$ cat src/rtl/uart_pkg.sv
// UART shared definitions: FSM state encoding and bit-timing derivation.
// Intended for reuse by both the receiver and a future transmitter.
package uart_pkg;

  typedef enum logic [1:0] {
    IDLE  = 2'd0,
    START = 2'd1,
    DATA  = 2'd2,
    STOP  = 2'd3
  } uart_state_e;

  function automatic int clks_per_bit(int clk_freq, int baud);
    return clk_freq / baud;
  endfunction

  function automatic int half_bit(int cpb);
    return cpb / 2;
  endfunction

endpackage

$ cat src/rtl/uart_sync.sv
// Two-flop synchronizer for the asynchronous serial line; resets to idle (1).
// Ports: clk, rst_n (sync, active-low), d (async in), q (synchronized out).
module uart_sync (
  input  logic clk,
  input  logic rst_n,
  input  logic d,
  output logic q
);

  logic [1:0] s_q;
  logic [1:0] s_d;

  always_comb begin
    s_d = {s_q[0], d};
  end

  always_ff @(posedge clk) begin
    if (!rst_n) begin
      s_q <= 2'b11;
    end else begin
      s_q <= s_d;
    end
  end

  assign q = s_q[1];

endmodule

$ cat src/rtl/uart_rx.sv
// UART receiver, 8N1, LSB first, single held byte with sticky error flags.
// Ports: clk, rst_n, rxd, rd -> data, valid, frame_err, overrun, busy.
module uart_rx
  import uart_pkg::*;
#(
  parameter int CLK_FREQ = 50000000,
  parameter int BAUD     = 115200
) (
  input  logic       clk,
  input  logic       rst_n,
  input  logic       rxd,
  input  logic       rd,
  output logic [7:0] data,
  output logic       valid,
  output logic       frame_err,
  output logic       overrun,
  output logic       busy
);

  localparam int CPB  = clks_per_bit(CLK_FREQ, BAUD);
  localparam int HALF = half_bit(CPB);
  localparam int CW   = (CPB > 1) ? $clog2(CPB) : 1;

  localparam logic [CW-1:0] CNT_LAST = CW'(CPB - 1);
  localparam logic [CW-1:0] CNT_HALF = CW'(HALF - 1);

  logic rxs;

  uart_sync u_sync (
    .clk  (clk),
    .rst_n(rst_n),
    .d    (rxd),
    .q    (rxs)
  );

  uart_state_e   state_q, state_d;
  logic [CW-1:0] cnt_q, cnt_d;
  logic [2:0]    idx_q, idx_d;
  logic [7:0]    shift_q, shift_d;
  logic [7:0]    data_q, data_d;
  logic          valid_q, valid_d;
  logic          fe_q, fe_d;
  logic          ovr_q, ovr_d;
  logic          busy_q, busy_d;
  logic          brk_q, brk_d;
  logic          done;

  always_comb begin
    state_d = state_q;
    cnt_d   = cnt_q;
    idx_d   = idx_q;
    shift_d = shift_q;
    brk_d   = brk_q;
    done    = 1'b0;

    unique case (state_q)
      IDLE: begin
        // After a framing error the line must return high
        // before a new start bit is accepted.
        if (brk_q) begin
          if (rxs) brk_d = 1'b0;
        end else if (!rxs) begin
          state_d = START;
          cnt_d   = '0;
        end
      end
      START: begin
        if (cnt_q == CNT_HALF) begin
          cnt_d   = '0;
          idx_d   = '0;
          state_d = rxs ? IDLE : DATA;
        end else begin
          cnt_d = cnt_q + 1'b1;
        end
      end
      DATA: begin
        if (cnt_q == CNT_LAST) begin
          shift_d[idx_q] = rxs;
          cnt_d          = '0;
          idx_d          = idx_q + 1'b1;
          if (idx_q == 3'd7) state_d = STOP;
        end else begin
          cnt_d = cnt_q + 1'b1;
        end
      end
      STOP: begin
        if (cnt_q == CNT_LAST) begin
          cnt_d   = '0;
          state_d = IDLE;
          done    = 1'b1;
          if (!rxs) brk_d = 1'b1;
        end else begin
          cnt_d = cnt_q + 1'b1;
        end
      end
      default: state_d = IDLE;
    endcase
  end

  always_comb begin
    data_d  = data_q;
    valid_d = valid_q;
    fe_d    = fe_q;
    ovr_d   = ovr_q;
    busy_d  = (state_d != IDLE);

    if (rd) begin
      valid_d = 1'b0;
      fe_d    = 1'b0;
      ovr_d   = 1'b0;
    end

    // A pop in the completion cycle frees the slot for the new byte.
    if (done) begin
      if (rxs) begin
        if (!valid_q || rd) begin
          data_d  = shift_q;
          valid_d = 1'b1;
        end else begin
          ovr_d = 1'b1;
        end
      end else begin
        fe_d = 1'b1;
      end
    end
  end

  always_ff @(posedge clk) begin
    if (!rst_n) begin
      state_q <= IDLE;
      cnt_q   <= '0;
      idx_q   <= '0;
      shift_q <= '0;
      data_q  <= '0;
      valid_q <= 1'b0;
      fe_q    <= 1'b0;
      ovr_q   <= 1'b0;
      busy_q  <= 1'b0;
      brk_q   <= 1'b0;
    end else begin
      state_q <= state_d;
      cnt_q   <= cnt_d;
      idx_q   <= idx_d;
      shift_q <= shift_d;
      data_q  <= data_d;
      valid_q <= valid_d;
      fe_q    <= fe_d;
      ovr_q   <= ovr_d;
      busy_q  <= busy_d;
      brk_q   <= brk_d;
    end
  end

  assign data      = data_q;
  assign valid     = valid_q;
  assign frame_err = fe_q;
  assign overrun   = ovr_q;
  assign busy      = busy_q;

endmodule

$ cat config.mk
export PLATFORM = ihp-sg13g2
export DESIGN_NAME = uart_rx
export DESIGN_NICKNAME = d
export VERILOG_FILES = /design/src/rtl/uart_pkg.sv /design/src/rtl/uart_sync.sv /design/src/rtl/uart_rx.sv
export SDC_FILE = /design/constraint.sdc
export NUM_CORES = 1
export LEC_CHECK = 0
export BUFFER_PORTS_ARGS = -buffer_cell sg13g2_buf_2
export CORE_MARGIN = 20
export CORE_UTILIZATION = 53
export DETAILED_ROUTE_END_ITERATION = 8
export GPL_ROUTABILITY_DRIVEN = 0
export PLACE_DENSITY_LB_ADDON = 0.15
export SLEW_MARGIN = 20
export SYNTH_ARGS = -nofsm -noshare
export SYNTH_HDL_FRONTEND = slang
export SYNTH_SLANG_ARGS = --single-unit
$ cat constraint.sdc
create_clock -name clk -period 1.29 [get_ports clk]
set_input_delay 0 -clock clk [delete_from_list [all_inputs] [get_ports clk]]
set_output_delay 0 -clock clk [all_outputs]
set_load 0.005 [all_outputs]
=== Word level (Yosys, flattened, before mapping) ===
Cells that the tools add are included.

* Bits in registers: 37
* Input bits: 4
* Output and inout bits: 12
* Logic and storage cells: 77

* Add/sub/neg operators: 2
* $lt $le $gt $ge: 2
* Equality and inequality tests: 12
* Muxes and demuxes: 37
* Reductions and logical operators: 13

{| class="wikitable"
|+ Operators with widths
! cell !! count
|-
| $mux W9 || 4
|-
| $pmux W9 S3 || 1
|-
| $mux W1 || 18
|-
| $mux W2 || 7
|-
| $ne A2 B2 Y1 const B || 6
|-
| $add A9 B1 Y9 const B || 1
|-
| $eq A9 B8 Y1 const B || 1
|-
| $eq A9 B9 Y1 const B || 1
|-
| $reduce_and A3 Y1 || 3
|-
| $bwmux W8 || 1
|-
| $pmux W2 S4 || 1
|-
| $mux W3 || 2
|-
| $pmux W3 S2 || 1
|-
| $reduce_bool A2 Y1 || 3
|-
| $eq A2 B2 Y1 const B || 2
|-
| $lt A3 B4 Y1 const B || 1
|-
| $reduce_and A2 Y1 || 2
|-
| $add A3 B1 Y3 const B || 1
|-
| $demux W1 S3 || 1
|-
| $eq A3 B3 Y1 const B || 1
|-
| $ge A3 B1 Y1 const B || 1
|-
| $eq A2 B1 Y1 const B || 1
|-
| $logic_not A2 Y1 || 1
|-
| $pmux W1 S2 || 1
|-
| other kinds (4) || 4
|}

=== Logic depth before layout (Yosys ltp) ===
* Word-level depth: 5
* Depth in mapped cells: 7
* Gate-level depth less buffers: 5

=== By module ===
Synthesis repeated with hierarchy kept, for this count alone.

* Cell total of the unflattened synthesis: 197
* Area, all modules: 3278.6 µm²

{| class="wikitable"
|+ Modules (own cells, without submodules)
! module !! times used !! cells each !! area an instance (µm²) !! sequential area each (µm²)
|-
| uart_rx || 1 || 192 || 3155.2 || 1714.6
|-
| uart_sync || 1 || 5 || 123.4 || 98.0
|}

=== Worst setup path before layout ===
OpenSTA, ideal clock, no wires.

* Kind: reg2reg
* Start point: register cnt_q[3]
* End point: register data_q[1] (netlist: data[1])
* Arrival: 1.180 ns
* Required time: 1.173 ns
* Path slack: -0.007 ns
* Stages on the path, launching flop included: 8
* Path buffers: 2
* Path through: dfrbpq_1 > buf_8 > nand2b_2 > nor4_2 > nand4_1 > buf_4 > mux2_1 > and2_1

* Word-level cells in the longest chain between the ends: 4

{| class="wikitable"
|+ RTL lines
! element !! line !! RTL
|-
| start, declared || uart_rx.sv:37 || <nowiki>logic [CW-1:0] cnt_q, cnt_d;</nowiki>
|-
| start signal, assigned || uart_rx.sv:142 || <nowiki>cnt_q <= cnt_d;</nowiki>
|-
| $eq A9 B9 Y1 || uart_rx.sv:87 || <nowiki>if (cnt_q == CNT_LAST) begin</nowiki>
|-
| $mux W1 || uart_rx.sv:87 ||
|-
| $mux W1 || uart_rx.sv:56 || <nowiki>unique case (state_q)</nowiki>
|-
| $reduce_and A3 Y1 (no source line) || -- ||
|-
| end signal, assigned || uart_rx.sv:145 || <nowiki>data_q <= data_d;</nowiki>
|-
| end, declared || uart_rx.sv:40 || <nowiki>logic [7:0] data_q, data_d;</nowiki>
|}

Every way passes these cells.
A chain may end at the register's enable or synchronous reset.

=== Worst setup path in the final report ===
* Start point: register cnt_q[6]
* End point: register state_q[0]

* Word-level cells in the longest chain between the ends: 3
* Elaborated cells on any way between the ends: 6
* Classes of those cells: eq/ne: 2; mux: 4

{| class="wikitable"
|+ RTL lines
! element !! line !! RTL
|-
| $eq A9 B9 Y1 / $eq A9 B8 Y1 (equally long branches) || uart_rx.sv:77, uart_rx.sv:87, uart_rx.sv:68 ||
|-
| $mux W2 (on tied branches) || uart_rx.sv:87, uart_rx.sv:68, uart_rx.sv:77 ||
|-
| $pmux W2 S4 (*) || uart_rx.sv:56 ||
|-
| end signal, assigned || uart_rx.sv:141 || <nowiki>state_q <= state_d;</nowiki>
|-
| end, declared || uart_rx.sv:36 || <nowiki>uart_state_e state_q, state_d;</nowiki>
|}

Mark *: on every way between the ends. The rest lies on a longest branch, timed or not.

==> run_results.csv <==
group,metric,value,unit
floorplan,floorplan.die.height,121.3,microns
clocking,numCtsBuffers,9,
worst_setup_path,crit_path_start_kind,"flop",
drt,routed_wirelength,5532,microns
synthesis,synth.top_cell.area_share,51.79,%
status,outcome,"finished, final reports clean",
drt,wl_per_cell,19.14,microns
global_route,antenna_found_initial,0,
global_route,grt_start_max_net_pins,9,
synthesis,ys.flop_type,"sg13g2_dfrbpq_1",
finish,postLayoutCellArea,0.004251,sq mm
timing,fmax,777.9,MHz
power,report.power.total,2.146,mW
timing,tightest_slew,244.4,ps
clocking,clock_latency,220,ps
worst_setup_path,cp_max_fo,4,
power,leakagePower,133.3,nW
finish,nFillCells,301,
floorplan,initial_core_utilization,57.41,%
clocking,clock_tree_from_tritoncts,"built",
worst_setup_path,worst_ep_arrival_time,1400,ps
global_route,gr-max-usage-layer,"Metal2",
floorplan,tap_cells,0,
finish,final_layout_size_suffix_gt1_share,11.76,%
clocking,cts_max_level,3,
worst_setup_path,critical_path_class,"flop to flop",
drt,via_per_inst,5.426,
place,placement.io_buffers,15,
worst_setup_path,cp_data_required_time,1400,ps
finish,multi_input_area,0.001501,sq mm
global_route,first_global_vias,1548,
floorplan,fp.dieArea,0.01471,sq mm
timing,final_hold_viol_count,0,
floorplan,design.portCount,16,
finish,mostFrequentLayoutCells,"37 x sg13g2_dfrbpq_1, 37 x sg13g2_tiehi, 27 x sg13g2_buf_1",
finish,area_growth_syn_to_layout,21.46,%
global_route,first_pass_grt_wire_length,8870,microns
worst_setup_path,cp-end-kind,"flop",
drt,route.detailed.drc,0,
clocking,cts.clk_slew.worst_paths,40,ps
global_route,grtUsageTotal,5.617,%
finish,number_of_nets_in_the_layout,292,
drt,firstDrtPassIters,4,
synthesis,synth_sequential_area_ratio,51.79,%
global_route,use_metal3,9.571,%
timing,fanout_violations,0,
synthesis,synth_top_cell_by_area,"sg13g2_dfrbpq_1",
synthesis,count_of_distinct_cell_types_in_the_synthesized_netlist,32,
synthesis,flip_flop_and_latch_count_after_synthesis,37,
timing,timing.final.setup_violations,0,
power,worst_ir_drop_vdd,2.941,mV
floorplan,rows,20,
timing,finClkSkew,3.487,ps
global_route,grt_use_metal2,13.33,%
timing,clock_period_minus_final_worst_setup_slack,1286,ps
worst_hold_path,hold_path_class,"primary input to flop",
clocking,max-clock-path-buffers,2,
timing,fin_worst_hold_slack,260.3,ps
floorplan,design.core.area,0.006096,sq mm
synthesis,netlist_area,0.003500,sq mm
global_route,grtUsagemetal4,0,%
synthesis,synth.yosys.warnings,1,
drt,drtAntennaViolNets,0,
synthesis,netlist_instances,201,
floorplan,chipWidth,121.3,microns
timing,report.final.slew_viol_count,0,
place,post_dp_cell_area,0.003995,sq mm
finish,sequential_cell_area,0.001813,sq mm
clocking,clkSinkCount,37,
global_route,globalRouteOverflowTotal,0,
timing,grt_setup_unrepaired,"true",
synthesis,synth_top_area_cells,"sg13g2_dfrbpq_1 52%, sg13g2_mux2_1 7.3%, sg13g2_nand4_1 5.3%",
place,place_hpwl,4220,microns
timing,maxSlewHeadroom,90.25,%
power,pwr_density_cell,504.9,mW/mm^2
synthesis,synth_area_per_cell,17.41,sq um
finish,antenna-diode-count,0,
timing,final.period_utilization,99.65,%
clocking,clock_root_buffer,"sg13g2_buf_4",
drt,detailroute.via_count,1568,
drt,drt_first_iter_violations,72,
flow_run,cap_violations,0,
## layout make-up
cell class | instances | share of cell area, %
sequential | 37 | 42.64
clock inverter | 3 | 0.3841
multi-input combinational | 141 | 35.30
clock buffer | 9 | 3.073
tie | 37 | 6.317
inverter | 11 | 1.408
timing repair buffer | 51 | 10.88
## metal layers
| metal | routed length [microns] | vias to the layer above |
|---|---|---|
| Metal5 | 0 | - |
| Metal4 | 86 | 0 |
| Metal3 | 2664 | 16 |
| Metal2 | 2781 | 684 |
| Metal1 | - | 868 |
## logic make-up after synthesis
| family | count (synthesis) | share of synthesized area [%] |
|---|---|---|
| AOI/OAI and AO/OA | 24 | 6.683 |
| and+or+nand+nor | 96 | 26.02 |
| DFF | 37 | 51.79 |
| buffers and inverters | 22 | 5.132 |
| muxes | 14 | 7.258 |
| other | 1 | 0.2074 |
| xor gates and xnor gates | 7 | 2.903 |
## repair_timing
item,in CTS,in global routing
hold endpoints to repair,7,0
setup buffers,0,3
hold buffers,4,0
gates resized for setup,0,2
endpoints found under the setup margin,0,6
## worst paths after layout
kind / cells after the start / end / start / slack, ps
min reg2reg: 1 / u_sync.s_q[1] / u_sync.s_q[0] / 270
min: 3 / overrun / rd / 260
max reg2reg: 8 / state_q[0] / cnt_q[6] / 4
max: 8 / state_q[0] / cnt_q[6] / 4
## worst max-delay path, cell delays in order (launching register included)
cell	delay (ps)
sg13g2_dfrbpq_1	180
sg13g2_nand3b_1	140
sg13g2_nor4_2	220
sg13g2_buf_2	150
sg13g2_buf_1	100
sg13g2_nand4_1	160
sg13g2_buf_1	110
sg13g2_nand3_1	40
sg13g2_and2_1	80
## sequential cells by signal, indices dropped and copies added, names as in the netlist
register / count
brk_q: 1
busy: 1
cnt_q: 9
data: 8
frame_err: 1
idx_q: 3
overrun: 1
shift_q: 8
state_q: 2
u_sync.s_q: 2
valid: 1
## cells in the mapped netlist (3+ instances only)
master	n
sg13g2_dfrbpq_1	37
sg13g2_and2_1	20
sg13g2_nand4_1	17
sg13g2_mux2_1	14
sg13g2_nor2_1	14
sg13g2_a21oi_1	11
sg13g2_inv_1	11
sg13g2_nand2_1	10
sg13g2_buf_1	8
sg13g2_nand3_1	8
sg13g2_o21ai_1	7
sg13g2_nor3_1	5
sg13g2_xnor2_1	5
sg13g2_a22oi_1	4
sg13g2_and3_1	4
sg13g2_nor2b_1	4
sg13g2_nand2b_1	3
sg13g2_or2_1	3
## where the power goes
part / total, mW / internal (mW) / switching, mW
clock: 0.515 / 0.262 / 0.252
combinational: 0.0744 / 0.0248 / 0.0496
sequential: 1.56 / 1.55 / 0.00382
total: 2.15 / 1.84 / 0.306
## per-stage QoR
stage | setup TNS [ps] | instances | setup WS, ps | util [%]
after detailed placement | 0 | 270 | 28.96 | 65.54
after global routing | -221.3 | 289 | -49.23 | 69.73
after floorplan | 0 | 237 | 5.365 | -
after CTS | 0 | 286 | 17.63 | 69.02
final | 0 | 289 | 4.462 | 69.73
after global placement | 0 | 270 | 31.78 | 65.54
No activity file was read; power rests on OpenSTA's default activity.
